## src/rtl/conv_window_feeder.sv

```systemverilog
// conv_window_feeder
//
// Producer side of the KxK convolution core interface. A raster-order pixel
// stream passes through K-1 line buffers and a KxK window register. Only
// fully valid windows (unpadded, stride 1) are presented to the conv core.
//
// Ports:
//   clk         clock, rising edge
//   rst         asynchronous, active-high reset
//   pix_in      incoming pixel (IMA bits, unsigned)
//   pix_valid   pixel accepted this cycle (no backpressure)
//   pix_sof     with pix_valid: this pixel is row 0, col 0 of a new frame
//   ima         packed window; slice i holds pixel r=i/K, c=i%K, r=0 top, c=0 left
//   enable      one-cycle strobe, ima holds a complete window
//   win_row     output-map row of the current window
//   win_col     output-map column of the current window
//   frame_done  one-cycle pulse with the last window of a frame
//   win_cnt     (WIN_COUNT_EN only) enables emitted so far in this frame
//
// Optional feature macro: WIN_COUNT_EN adds the win_cnt output and its counter.

module conv_window_feeder #(
  parameter int unsigned IMA   = 8,
  parameter int unsigned K     = 7,
  parameter int unsigned IMG_W = 28,
  parameter int unsigned IMG_H = 28,
  parameter int unsigned CNT_W = 16
) (
  input  logic                 clk,
  input  logic                 rst,
  input  logic [IMA-1:0]       pix_in,
  input  logic                 pix_valid,
  input  logic                 pix_sof,
  output logic [IMA*K*K-1:0]   ima,
  output logic                 enable,
  output logic [CNT_W-1:0]     win_row,
  output logic [CNT_W-1:0]     win_col,
  output logic                 frame_done
`ifdef WIN_COUNT_EN
  ,
  output logic [CNT_W-1:0]     win_cnt
`endif
);

  localparam int unsigned NWin = K * K;
  localparam logic [CNT_W-1:0] KMinus1 = CNT_W'(K - 1);
  localparam logic [CNT_W-1:0] ColLast = CNT_W'(IMG_W - 1);
  localparam logic [CNT_W-1:0] RowLast = CNT_W'(IMG_H - 1);

  // Line buffers as shift chains; element IMG_W-1 of chain n holds the pixel
  // n+1 rows above the incoming one, same column.
  logic [IMA-1:0] lb_q  [K-1][IMG_W];
  logic [IMA-1:0] lb_in [K-1];

  always_comb begin
    lb_in[0] = pix_in;
    for (int n = 1; n < int'(K) - 1; n++) begin
      lb_in[n] = lb_q[n-1][IMG_W-1];
    end
  end

  // Contents are not reset: stale data never reaches an enabled window.
  always_ff @(posedge clk) begin
    if (pix_valid) begin
      for (int n = 0; n < int'(K) - 1; n++) begin
        lb_q[n][0] <= lb_in[n];
        for (int j = 1; j < int'(IMG_W); j++) begin
          lb_q[n][j] <= lb_q[n][j-1];
        end
      end
    end
  end

  // Window register
  logic [IMA-1:0] win_q [NWin];
  logic [IMA-1:0] win_d [NWin];

  always_comb begin
    win_d = win_q;
    if (pix_valid) begin
      for (int r = 0; r < int'(K); r++) begin
        for (int c = 0; c < int'(K) - 1; c++) begin
          win_d[r*K + c] = win_q[r*K + c + 1];
        end
      end
      // Rightmost column: oldest line buffer at the top, pix_in at the bottom.
      for (int r = 0; r < int'(K) - 1; r++) begin
        win_d[r*K + K - 1] = lb_q[K-2-r][IMG_W-1];
      end
      win_d[NWin-1] = pix_in;
    end
  end

  always_comb begin
    ima = '0;
    for (int i = 0; i < int'(NWin); i++) begin
      ima[i*IMA +: IMA] = win_q[i];
    end
  end

  // Position counters (position of the next pixel to arrive)
  logic [CNT_W-1:0] row_q, row_d, col_q, col_d;
  logic [CNT_W-1:0] cur_row, cur_col;
  logic [CNT_W-1:0] win_row_q, win_row_d, win_col_q, win_col_d;
  logic             enable_q, enable_d;
  logic             frame_done_q, frame_done_d;

  always_comb begin
    // A sof pixel overrides whatever position the counters hold.
    cur_row = pix_sof ? '0 : row_q;
    cur_col = pix_sof ? '0 : col_q;

    row_d = row_q;
    col_d = col_q;
    if (pix_valid) begin
      if (cur_col == ColLast) begin
        col_d = '0;
        row_d = (cur_row == RowLast) ? '0 : cur_row + 1'b1;
      end else begin
        col_d = cur_col + 1'b1;
        row_d = cur_row;
      end
    end

    enable_d     = pix_valid && (cur_row >= KMinus1) && (cur_col >= KMinus1);
    frame_done_d = enable_d && (cur_row == RowLast) && (cur_col == ColLast);
    win_row_d    = enable_d ? cur_row - KMinus1 : win_row_q;
    win_col_d    = enable_d ? cur_col - KMinus1 : win_col_q;
  end

  always_ff @(posedge clk or posedge rst) begin
    if (rst) begin
      row_q        <= '0;
      col_q        <= '0;
      enable_q     <= 1'b0;
      frame_done_q <= 1'b0;
      win_row_q    <= '0;
      win_col_q    <= '0;
      for (int i = 0; i < int'(NWin); i++) begin
        win_q[i] <= '0;
      end
    end else begin
      row_q        <= row_d;
      col_q        <= col_d;
      enable_q     <= enable_d;
      frame_done_q <= frame_done_d;
      win_row_q    <= win_row_d;
      win_col_q    <= win_col_d;
      for (int i = 0; i < int'(NWin); i++) begin
        win_q[i] <= win_d[i];
      end
    end
  end

  assign enable     = enable_q;
  assign frame_done = frame_done_q;
  assign win_row    = win_row_q;
  assign win_col    = win_col_q;

`ifdef WIN_COUNT_EN
  logic [CNT_W-1:0] win_cnt_q, win_cnt_d;

  always_comb begin
    win_cnt_d = win_cnt_q;
    if (pix_valid && pix_sof) begin
      win_cnt_d = '0;
    end else if (frame_done_q) begin
      // Previous frame finished last cycle: restart the count.
      win_cnt_d = enable_d ? CNT_W'(1) : '0;
    end else if (enable_d) begin
      win_cnt_d = win_cnt_q + 1'b1;
    end
  end

  always_ff @(posedge clk or posedge rst) begin
    if (rst) begin
      win_cnt_q <= '0;
    end else begin
      win_cnt_q <= win_cnt_d;
    end
  end

  assign win_cnt = win_cnt_q;
`endif

endmodule

```

## config.mk

```make
export PLATFORM = asap7
export DESIGN_NAME = conv_window_feeder
export DESIGN_NICKNAME = d
export VERILOG_FILES = /design/src/rtl/conv_window_feeder.sv
export SDC_FILE = /design/constraint.sdc
export NUM_CORES = 1
export LEC_CHECK = 0
export CAP_MARGIN = 20
export CORE_MARGIN = 0.5
export CORE_UTILIZATION = 60
export CORNER = BC
export DETAILED_ROUTE_END_ITERATION = 10
export DONT_BUFFER_PORTS = 1
export PLACE_DENSITY = 0.87
export RECOVER_POWER = 50
export SYNTH_ARGS = -nofsm -noshare
export SYNTH_HDL_FRONTEND = slang
export SYNTH_SLANG_ARGS = --single-unit
export TNS_END_PERCENT = 100
```

## constraint.sdc

```tcl
# times in ps, capacitances in fF
create_clock -name clk -period 1500 [get_ports clk]
set_input_delay 300 -clock clk [delete_from_list [all_inputs] [get_ports clk]]
set_output_delay 300 -clock clk [all_outputs]
set_load 2 [all_outputs]
```

## asap7_excerpts/config.mk

```make
# Some lines of asap7/config.mk
# A value set with ?= is a default, which the design's own settings replace.
export DONT_USE_CELLS          = *x1p*_ASAP7* *xp*_ASAP7*
export DONT_USE_CELLS          += SDF* ICG*
export IO_PLACER_H             ?= M4
export IO_PLACER_V             ?= M5
export MIN_ROUTING_LAYER       ?= M2
export MIN_CLK_ROUTING_LAYER   ?= M4
export MAX_ROUTING_LAYER       ?= M7
```

## asap7_excerpts/tech.lef

```lef
# Some lines of asap7/lef/asap7_tech_1x_201209.lef
LAYER M2
  TYPE ROUTING ;
  DIRECTION HORIZONTAL ;
  WIDTH 0.018 ;
  PITCH 0.045 0.036 ;
END M2
LAYER M3
  TYPE ROUTING ;
  DIRECTION VERTICAL ;
  PITCH 0.036 ;
  WIDTH 0.018 ;
END M3
LAYER M4
  TYPE ROUTING ;
  DIRECTION HORIZONTAL ;
  PITCH 0.048 ;
  WIDTH 0.024 ;
END M4
LAYER M5
  TYPE ROUTING ;
  DIRECTION VERTICAL ;
  PITCH 0.048 ;
  WIDTH 0.024 ;
END M5
LAYER M6
  TYPE ROUTING ;
  DIRECTION HORIZONTAL ;
  PITCH 0.064 ;
  WIDTH 0.032 ;
END M6
LAYER M7
  TYPE ROUTING ;
  DIRECTION VERTICAL ;
  PITCH 0.064 ;
  WIDTH 0.032 ;
  TYPE ROUTING ;
  DIRECTION VERTICAL ;
END M7
# Some lines of asap7/lef/asap7sc7p5t_28_R_1x_220121a.lef
SITE asap7sc7p5t
  CLASS CORE ;
  SIZE 0.054 BY 0.270 ;
END asap7sc7p5t
```

## asap7_excerpts/setRC.tcl

```tcl
# Some lines of asap7/setRC.tcl
# Resistance in kohm and capacitance in fF, per um of wire. Final timing uses extracted values instead.
set_layer_rc -layer M2 -resistance 4.62311E-02 -capacitance 1.84542E-01
set_layer_rc -layer M3 -resistance 3.63251E-02 -capacitance 1.53955E-01
set_layer_rc -layer M4 -resistance 2.03083E-02 -capacitance 1.89434E-01
set_layer_rc -layer M5 -resistance 1.93005E-02 -capacitance 1.71593E-01
set_layer_rc -layer M6 -resistance 1.18619E-02 -capacitance 1.76146E-01
set_layer_rc -layer M7 -resistance 1.25311E-02 -capacitance 1.47030E-01
set_wire_rc -signal -resistance 3.23151E-02 -capacitance 1.73323E-01
set_wire_rc -clock -resistance 5.13971E-02 -capacitance 1.44549E-01
```

## asap7_excerpts/cells.lib

```liberty
/* Parts of the Liberty data used for synthesis and timing (excerpt, values as in the source). It
   holds, for a selection of cell families, the type with the most total area after synthesis of the
   first run. It also covers part of the worst setup path after layout of the first run. Delay
   tables are given for some arcs of that path, cut to the rows and columns near its slews and
   loads. Of an arc's conditions, only those that set its delay on the path are kept. All files have
   the units and conditions of the first. Other cells, attributes and tables are omitted. */
/* asap7/lib/NLDM/asap7sc7p5t_INVBUF_RVT_FF_nldm_220122.lib.gz */
library (asap7sc7p5t_INVBUF_RVT_FF_nldm_211120) {
  delay_model : table_lookup;
  capacitive_load_unit (1,ff);
  leakage_power_unit : "1pW";
  time_unit : "1ps";
  voltage_unit : "1V";
  nom_temperature : 0;
  nom_voltage : 0.77;
  operating_conditions (PVT_0P77V_0C) {
    process : 1;
    temperature : 0;
    voltage : 0.77;
  }
  lu_table_template (delay_template_7x7_x1) {
    variable_1 : input_net_transition;
    variable_2 : total_output_net_capacitance;
  }
  cell (BUFx16f_ASAP7_75t_R) {
    area : 0.32076;
    pin (Y) {
      direction : output;
      function : "A";
      timing () {
        related_pin : "A";
        timing_sense : positive_unate;
        timing_type : combinational;
        cell_fall (delay_template_7x7_x1) {
          index_1 ("160, 320");
          index_2 ("92.16, 184.32");
          values ( \
            "59.3218, 75.3226", \
            "74.7823, 90.9031" \
          );
        }
      }
    }
    pin (A) {
      direction : input;
      capacitance : 2.5975;
    }
  }
  cell (BUFx2_ASAP7_75t_R) {
    area : 0.0729;
    leakage_power () {
      value : 86.9786;
    }
    pin (Y) {
      direction : output;
      function : "A";
      timing () {
        related_pin : "A";
        timing_sense : positive_unate;
        timing_type : combinational;
        cell_fall (delay_template_7x7_x1) {
          index_1 ("5, 10, 20, 40, 80, 160, 320");
          index_2 ("46.08, 92.16");
          values ( \
            "66.6058, 120.096", \
            "68.2199, 121.71", \
            "71.325, 124.821", \
            "76.4239, 129.922", \
            "83.4518, 136.725", \
            "93.3994, 146.873", \
            "108.192, 161.789" \
          );
        }
      }
    }
    pin (A) {
      direction : input;
      capacitance : 0.577042;
    }
  }
  cell (INVx1_ASAP7_75t_R) {
    area : 0.04374;
    leakage_power () {
      value : 32.6162;
    }
    pin (Y) {
      direction : output;
      function : "!A";
    }
    pin (A) {
      direction : input;
      capacitance : 0.683716;
    }
  }
}
/* asap7/lib/NLDM/asap7sc7p5t_OA_RVT_FF_nldm_211120.lib.gz */
library (asap7sc7p5t_OA_RVT_FF_nldm_211120) {
  lu_table_template (delay_template_7x7_x1) {
    variable_1 : input_net_transition;
    variable_2 : total_output_net_capacitance;
  }
  cell (OA21x2_ASAP7_75t_R) {
    area : 0.10206;
    leakage_power () {
      value : 118.393;
    }
    pin (Y) {
      direction : output;
      function : "(A1 * B) + (A2 * B)";
      timing () {
        related_pin : "B";
        timing_sense : positive_unate;
        timing_type : combinational;
        when : "(A1 * !A2)";
        cell_rise (delay_template_7x7_x1) {
          index_1 ("40, 80");
          index_2 ("1.44, 2.88, 5.76");
          values ( \
            "21.713, 24.3251, 28.7729", \
            "25.7161, 28.3808, 32.8934" \
          );
        }
      }
    }
    pin (A1) {
      direction : input;
      capacitance : 0.618357;
    }
    pin (A2) {
      direction : input;
      capacitance : 0.64849;
    }
    pin (B) {
      direction : input;
      capacitance : 0.636321;
    }
  }
}
/* asap7/lib/NLDM/asap7sc7p5t_SIMPLE_RVT_FF_nldm_211120.lib.gz */
library (asap7sc7p5t_SIMPLE_RVT_FF_nldm_250407) {
  lu_table_template (delay_template_7x7) {
    variable_1 : input_net_transition;
    variable_2 : total_output_net_capacitance;
  }
  cell (NAND2x1_ASAP7_75t_R) {
    area : 0.08748;
    cell_leakage_power : 73.0228;
    leakage_power () {
      value : 73.0228;
    }
    pin (Y) {
      direction : output;
      function : "(!A) + (!B)";
      timing () {
        related_pin : "A";
        timing_sense : negative_unate;
        timing_type : combinational;
        cell_rise (delay_template_7x7) {
          index_1 ("160, 320");
          index_2 ("0.72, 1.44");
          values ( \
            "31.9254, 37.2873", \
            "47.13, 54.009" \
          );
        }
      }
    }
    pin (A) {
      direction : input;
      capacitance : 1.07898;
    }
    pin (B) {
      direction : input;
      capacitance : 1.08055;
    }
  }
}
/* asap7/lib/NLDM/asap7sc7p5t_SEQ_RVT_FF_nldm_220123.lib */
library (asap7sc7p5t_SEQ_RVT_FF_nldm_220123) {
  cell (DFFHQNx1_ASAP7_75t_R) {
    area : 0.2916;
    leakage_power () {
      value : 150.698;
    }
    pin (QN) {
      direction : output;
      function : "IQN";
    }
    pin (CLK) {
      direction : input;
      capacitance : 0.52201;
    }
    pin (D) {
      direction : input;
      capacitance : 0.62135;
    }
    ff (IQN,IQNN) {
      clocked_on : "CLK";
      next_state : "!D";
    }
  }
}
```

Use of the excerpt's cells after synthesis of the first run:

Instances and area
* DFFHQNx1: count 1344, area of all instances 391.910 um2
* OA21x2: count 1764, area of all instances 180.034 um2
* NAND2x1: count 1697, area of all instances 148.454 um2
* INVx1: count 1127, area of all instances 49.295 um2
* BUFx2: count 400, area of all instances 29.160 um2
* types not in the excerpt (29): count 725, area of all instances 201.656 um2
* total: count 7057, area of all instances 1000.509 um2

Worst setup path after layout of the first run, arc by arc:

With extracted wires. A load is pins plus wire; the timer also models wire resistance, so a delay can differ from the table's value at that load.

* kind: input port to flip-flop
* arrival at the input port: 300.0 ps

Arcs
* BUFx2: arc A->Y, edge in and out fall->fall, input wire delay 0.5 ps, input slew 1.6 ps, fanout 132, output load 131.11 fF, arc delay 98.5 ps, arrival at the output 399.0 ps
* BUFx2: arc A->Y, edge in and out fall->fall, input wire delay 107.7 ps, input slew 489.9 ps, fanout 72, output load 69.06 fF, arc delay 134.2 ps, arrival at the output 640.9 ps
* BUFx2: arc A->Y, edge in and out fall->fall, input wire delay 27.1 ps, input slew 214.6 ps, fanout 138, output load 134.16 fF, arc delay 151.0 ps, arrival at the output 819.0 ps
* BUFx16f: arc A->Y, edge in and out fall->fall, input wire delay 97.3 ps, input slew 479.1 ps, fanout 110, output load 101.21 fF, arc delay 73.7 ps, arrival at the output 989.9 ps
* NAND2x1: arc A->Y, edge in and out fall->rise, input wire delay 105.0 ps, input slew 332.4 ps, fanout 1, output load 0.75 fF, arc delay 48.6 ps, arrival at the output 1143.5 ps
* OA21x2: arc B->Y, edge in and out rise->rise, input wire delay 0.1 ps, input slew 47.4 ps, fanout 1, output load 0.86 fF, arc delay 21.4 ps, arrival at the output 1164.9 ps

* data arrival time: 1165.0 ps
* data required time: 1564.8 ps
* slack: 399.8 ps

==> results of run 1 <==
-- worst max-delay path: cells and delay by family --
family          cells  cell delay, ps
simple gates        1              49
compound gates      1              21
buf+inv             4             457
-- final cells by class --
cell class	count	area (um^2)
multi-input combinational	3709	355
clock buffer	126	33.5
inverter	1128	49.4
fill	7263	618
clock inverter	32	3.97
sequential	1802	566
timing repair buffer	38	6.36
tap	378	11.0
tie	458	20.0
-- cell usage after synthesis (all sizes together) (15+ instances only) --
cell       count
AND3          20
AO21          36
BUF          417
DFFASRHQN    458
DFFHQN      1344
INV         1128
NAND2       1697
NOR2          15
OA21        1764
OAI21         15
OR2           21
OR3           35
-- per-layer routing --
layer / up-vias / wire length (um) / part of all wire, %
M7: - / 0 / 0
M6: 2 / 3 / 0.019
M5: 8 / 482 / 3.1
M4: 453 / 1640 / 11
M3: 2413 / 7920 / 51
M2: 29990 / 5540 / 36
M1: 21594 / - / -
-- kinds of logic (layout without fill, tap and decap cells) --
kind of cell,after synthesis,count (layout)
AOI/OAI and AO/OA,1849,1849
and+or+nand+nor,1841,1841
DFF,1802,1802
buffers and inverters,1545,1324
xor gates and xnor gates,19,19
other,1,458
-- power breakdown --
group | internal, mW | switching, mW | total, mW
combinational | 0.386 | 0.404 | 0.791
sequential | 2.25 | 0.192 | 2.44
clock | 0.642 | 0.624 | 1.27
total | 3.28 | 1.22 | 4.50
-- sequential cells by signal (all words and copies together), names as in the netlist --
register	count
win_col	16
win_row	16
frame_done	1
row_q	16
enable	1
ima	392
lb_q	1344
col_q	16
-- how the worst min path moves through the flow --
stage / to / cells after the start / from / slack [ps]
finish: lb_q[2][251] / 2 / lb_q[2][259] / 33
global route: lb_q[1][363] / 2 / lb_q[1][371] / 36
CTS: lb_q[0][239] / 2 / lb_q[0][247] / 33
detailed placement: win_col[0] / 1 / win_col[0] / 38
global placement: win_col[15] / 1 / win_col[15] / 38
floorplan: win_row[0] / 1 / win_row[0] / 37
==> implementation parameters, run 1 <==
Parameter                              Value

Placed design
  Detailed placer's ending HPWL ... 10,600 um
  Area after detailed placement ... 1010 um^2
  Post-placement setup slack ... 764 ps
  RePlAce Congestion ... 0.601
  Port buffer count ... 0
  Placed cell count ... 7,504

Critical path
  Endpoint type of the worst setup path ... flop
  Worst-path fanout max ... 138
  Startpoint types ... input port
  Slowest stage cell on the critical path ... BUFx2_ASAP7_75t_R
  Crit-path max cell delay ... 151 ps
  Critical Path AT ... 1165 ps
  Worst setup startpoint ... pix_valid
  RR Startpoint ... col_q[1]
  Most repeated library cell on the critical path ... BUFx2_ASAP7_75t_R
  Kind of critical path ... in2reg
  Setup slack on the worst flop-to-flop path ... 1145 ps
  Critical register-to-register path endpoint ... win_row[10]
  Cell depth of the worst flop-to-flop path ... 7
  Cell-by-cell listing of the critical path ... BUFx2 -> BUFx2 -> BUFx2 -> BUFx16f -> NAND2x1 -> OA21x2
  Critical path capture point ... ima[65]
  CP Data Required Time ... 1565 ps

CTS
  Number of buffers created by CTS ... 85
  Clock tree root buffer cell ... BUFx8_ASAP7_75t_R
  Number of buffers inserted to repair setup after CTS ... 0
  Clock Tree Buf Depth ... 3
  Number of gates resized after cts ... 0
  Hold-fix buffer count after cts ... 0
  Total number of clock tree sinks ... 1,802
  Reg clk slew, reported paths ... 19 ps
  TritonCTS clock tree ... done
  H-tree lvl count ... 3
  Clock network latency to the later pin of the worst-skew pair ... 87 ps

Yosys
  Count of yosys warnings during synthesis ... 1
  Compound-Gate Fraction of Synth Area ... 18.9%
  Most used flip-flop cell after synthesis ... DFFHQNx1_ASAP7_75t_R
  Synth area leaders ... DFFHQNx1_ASAP7_75t_R 39%, OA21x2_ASAP7_75t_R 18%, DFFASRHQNx1_ASAP7_75t_R 17%, NAND2x1_ASAP7_75t_R 15%, INVx1_ASAP7_75t_R 4.9%
  Post-synthesis instance total ... 7,057
  Synth top area share ... 39.2%
  Post-synthesis area per instance ... 0.142 um^2
  Xor/xnor share of the synthesized area ... 0.305%
  Fraction of the yosys area taken by sequential cells ... 56.5%
  Netlist area before placement ... 1000 um^2
  Number of library cell types mapped by synthesis ... 34
  Async set-or-reset flop fraction in the synthesized netlist ... 25.4%
  Cell type contributing the most total cell area after synthesis ... DFFHQNx1_ASAP7_75t_R
  Combinational family with the most area after synthesis ... compound AO/OA/AOI/OAI gates
  Number of register bits inferred by synthesis ... 1,802
  Fraction of the mapped netlist area in simple logic gates ... 16.2%
  Adder-cell share of the synthesized area ... 0%

Worst hold path
  Class of the worst hold path ... reg2reg

GRT
  Pin count of the biggest net entering global routing ... 319
  Via count of the first global-routing pass ... 49,646
  Most heavily used metal layer in global routing ... M2
  Grt total ovfl ... 0
  M2 demand-to-capacity share in global routing ... 24.4%
  All-Layer GR Usage ... 10.5%
  M3 usage ... 22.0%
  Routing usage on M4 ... 2.95%
  Global-route wire length before repair ... 24,800 um

Power
  Static leakage ... 620 nW
  Power per unit of standard cell area ... 4310 nW/um^2
  Max rail drop VDD ... 1.55 mV
  Overall power after layout ... 4.50 mW

STA
  Min Hold Slack ... 33.0 ps
  Clock tree skew after final layout ... 11.6 ps
  Slew Limit Fails ... 1,267
  Share of the cycle needed by the critical path after routing ... 73.3%
  Setup TNS ... 0 ps
  Worst slew slack as a fraction of its limit ... -107%
  Measured slew at the worst slew-check pin ... 662 ps
  Final hold vios ... 0
  Clock period minus final worst setup slack ... 1100 ps
  Setup repair after global routing missed its margin ... false
  Highest clock rate ... 909 MHz
  Finish-stage setup viols ... 0
  Worst Setup Slack, final ... 400 ps

Die
  Y dimension of the die ... 41.8 um
  Die boundary width ... 41.8 um
  Count of standard-cell rows ... 151
  Top Ports ... 438
  Placeable core region ... 1660 um^2
  Starting utilization of the core area ... 60.2%
  Floorplan die area ... 1750 um^2

Final layout
  Cell Count, Final, Fillers Out ... 7,671
  Final std cell area, no fill ... 1040 um^2
  Net count, final ... 7,234
  End-of-flow core utilization ... 62.8%
  Most frequent cells in the layout ... 1,764 x OA21x2_ASAP7_75t_R, 1,697 x NAND2x1_ASAP7_75t_R, 1,344 x DFFHQNx1_ASAP7_75t_R, 1,126 x INVx1_ASAP7_75t_R
  Fraction of final layout cells sized beyond drive strength 1 ... 27.8%
  Leading cell type in the layout, fill and taps excluded ... OA21x2_ASAP7_75t_R
  Growth of design area from synthesis to finish ... 4.38%
  Ant. Diodes ... 0

Routing
  Iteration-0 DRC count of the detailed router ... 1,968
  Number of vias per cell after detailed routing ... 7.10
  Number of optimization iterations in the first detailed-route pass ... 6
  Antenna viol nets, final ... 0
  Via count of the routed design ... 54,460
  Total Routed Length ... 15,600 um
  Number of remaining DRC errors ... 0
  Mean routed wirelength per cell ... 2.03 um

Run
  Total of max-cap violations ... 9

Run status
  Violated checks ... max-capacitance violations, max-slew violations
  Run status ... finished, violations left
Power figures use the tool's default switching activity.
==> run 2: changes to the inputs <==
- clock period: 1500 -> 1030 ps (I/O delays scaled with it)
==> implementation parameters, run 2 (synthesis gave the netlist of run 1 again) <==
Parameter                              Value

STA
  Slew Limit Fails ... 1,630 (+29%)
  Final hold vios ... 0 (unchanged)
  Measured slew at the worst slew-check pin ... 529 ps (-133 ps)
  Share of the cycle needed by the critical path after routing ... 80.3%
  Setup TNS ... 0 ps (unchanged)
  Finish-stage setup viols ... 0 (unchanged)
  Highest clock rate ... 1210 MHz
  Clock tree skew after final layout ... 11.8 ps (+0.218 ps)
  Clock period minus final worst setup slack ... 827 ps
  Setup repair after global routing missed its margin ... false
  Worst slew slack as a fraction of its limit ... -65.4% (+41 points)

Placed design
  Placed cell count ... 7,518 (+0.19%)
  Detailed placer's ending HPWL ... 10,800 um (+2.4%)
  Port buffer count ... 0 (unchanged)
  RePlAce Congestion ... 0.606 (+0.80%)
  Area after detailed placement ... 1010 um^2 (-0.13%)

Final layout
  Final std cell area, no fill ... 1040 um^2 (about the same)
  Most frequent cells in the layout ... 1,764 x OA21x2_ASAP7_75t_R, 1,697 x NAND2x1_ASAP7_75t_R, 1,344 x DFFHQNx1_ASAP7_75t_R, 1,127 x INVx1_ASAP7_75t_R
  Fill cell count ... 7,227 (-0.50%)
  Flip-flop count of the largest register, all copies and words added ... 1,344 (unchanged)
  Fraction of final layout cells sized beyond drive strength 1 ... 27.9% (+0.12 points)
  Cell Count, Final, Fillers Out ... 7,685 (+0.18%)
  Growth of design area from synthesis to finish ... 4.41% (about the same)
  Ant. Diodes ... 0 (unchanged)
  Most flop-heavy register ... lb_q
  Leading cell type in the layout, fill and taps excluded ... OA21x2_ASAP7_75t_R
  Net count, final ... 7,246 (+0.17%)

Worst hold path
  Min-Delay Endpoint ... lb_q[1][153]
  Class of the worst hold path ... reg2reg
  Hold path cells ... 2 (unchanged)
  Beginning of the worst hold path ... lb_q[1][161]

Critical path
  RR Startpoint ... col_q[1]
  CP Data Required Time ... 1101 ps (-464 ps)
  Startpoint types ... input port
  Worst-path fanout max ... 137 (-0.72%)
  Endpoint type of the worst setup path ... flop
  Kind of critical path ... in2reg
  Setup slack on the worst flop-to-flop path ... 670 ps (-475 ps)
  Cell depth of the worst flop-to-flop path ... 7 (unchanged)
  Critical Path AT ... 898 ps (-267 ps)
  Critical register-to-register path endpoint ... win_row[10]

Run
  Total of max-cap violations ... 11 (+2)

Routing
  Number of optimization iterations in the first detailed-route pass ... 4 (-2)
  Number of vias per cell after detailed routing ... 7.03 (-0.92%)
  Total Routed Length ... 15,700 um (+0.58%)
  Mean routed wirelength per cell ... 2.04 um (+0.40%)
  Antenna viol nets, final ... 0 (unchanged)
  Number of remaining DRC errors ... 0 (unchanged)
  Iteration-0 DRC count of the detailed router ... 2,025 (+2.9%)
  Via count of the routed design ... 54,057 (-0.74%)

CTS
  TritonCTS clock tree ... done
  H-tree lvl count ... 3 (unchanged)
  Hold-fix buffer count after cts ... 0 (unchanged)
  Reg clk slew, reported paths ... 19 ps (about the same)
  Clock Tree Buf Depth ... 3 (unchanged)
  Number of gates resized after cts ... 0 (unchanged)
  Total number of clock tree sinks ... 1,802 (unchanged)
  Number of buffers created by CTS ... 87 (+2.4%)
  Number of buffers inserted to repair setup after CTS ... 0 (unchanged)
  Clock tree root buffer cell ... BUFx8_ASAP7_75t_R
  Clock network latency to the later pin of the worst-skew pair ... 88 ps (about the same)

GRT
  Pin count of the biggest net entering global routing ... 138 (-57%)
  All-Layer GR Usage ... 10.5% (+0.039 points)
  Grt total ovfl ... 0 (unchanged)
  Via count of the first global-routing pass ... 49,539 (-0.22%)
  Global-route wire length before repair ... 24,900 um (about the same)

Die
  Placeable core region ... 1660 um^2 (unchanged)
  Y dimension of the die ... 41.8 um (unchanged)
  Floorplan die area ... 1750 um^2 (unchanged)
  Count of standard-cell rows ... 151 (unchanged)
  Top Ports ... 438 (unchanged)
  Die boundary width ... 41.8 um (unchanged)
  Starting utilization of the core area ... 60.2% (unchanged)

Power
  Power per unit of standard cell area ... 6320 nW/um^2 (+47%)
  Max rail drop VDD ... 2.20 mV (+42%)
  Static leakage ... 620 nW (about the same)

Run status
  Violated checks ... max-capacitance violations, max-slew violations
  Run status ... finished, violations left
==> run 2: changes by cell type in the layout (fill, tap and decap cells not counted), sizes merged <==
cell     previous run  this run
BUF               164       181
INV              1156      1151
CKINVDC             4         6
==> run 2: stage by stage <==
stage,util [%],power [mW],hold WS (ps),worst slack (ps)
2_1_floorplan,-,4.67,36.9,386
3_3_place_gp,60.5,4.75,38.3,448
3_5_place_dp,60.5,4.78,38.4,445
4_1_cts,62.9,6.61,34.4,547
5_1_grt,62.8,6.76,35.4,244
6_report,62.8,6.60,32.6,203
==> run 2: final cells by class <==
type / instances / area [um^2] / area share (%)
Sequential cell: 1802 / 566 / 54.1
Multi-Input combinational cell: 3709 / 355 / 33.9
Inverter: 1128 / 49.4 / 4.73
Clock buffer: 133 / 35.0 / 3.35
Tie cell: 458 / 20.0 / 1.92
Tap cell: 378 / 11.0 / 1.06
Timing Repair Buffer: 48 / 4.96 / 0.475
Clock inverter: 29 / 4.21 / 0.403
==> run 2: worst max-delay path, stage by stage <==
cell and delay, ps:
BUFx2_ASAP7_75t_R 78, INVx1_ASAP7_75t_R 138, BUFx6f_ASAP7_75t_R 52, BUFx6f_ASAP7_75t_R 89
NAND2x1_ASAP7_75t_R 36, OA21x2_ASAP7_75t_R 20
==> run 2: worst max-delay path by stage <==
stage                    to       from  slack, ps
2_1_floorplan      col_q[0]        rst        386
3_3_place_gp   lb_q[0][308]  pix_valid        448
3_5_place_dp   lb_q[0][292]  pix_valid        445
4_1_cts        lb_q[0][390]  pix_valid        547
5_1_grt         lb_q[0][32]  pix_valid        244
6_report       lb_q[0][388]  pix_valid        203
==> run 2: metal layers <==
metal  track usage (%)  routed length (um)  vias up
M7                   0                   0        -
M1                   -                   -    21620
M6                   0                   2        0
M3                22.4                8030     2430
M2                23.7                5470    29561
M4                3.24                1680      444
M5                2.17                 486        2
==> run 2: where the power goes <==
part	leakage, nW	total, mW	switching, mW	internal (mW)
sequential	239	3.56	0.284	3.28
combinational	344	1.15	0.587	0.558
clock	37.0	1.89	0.919	0.974
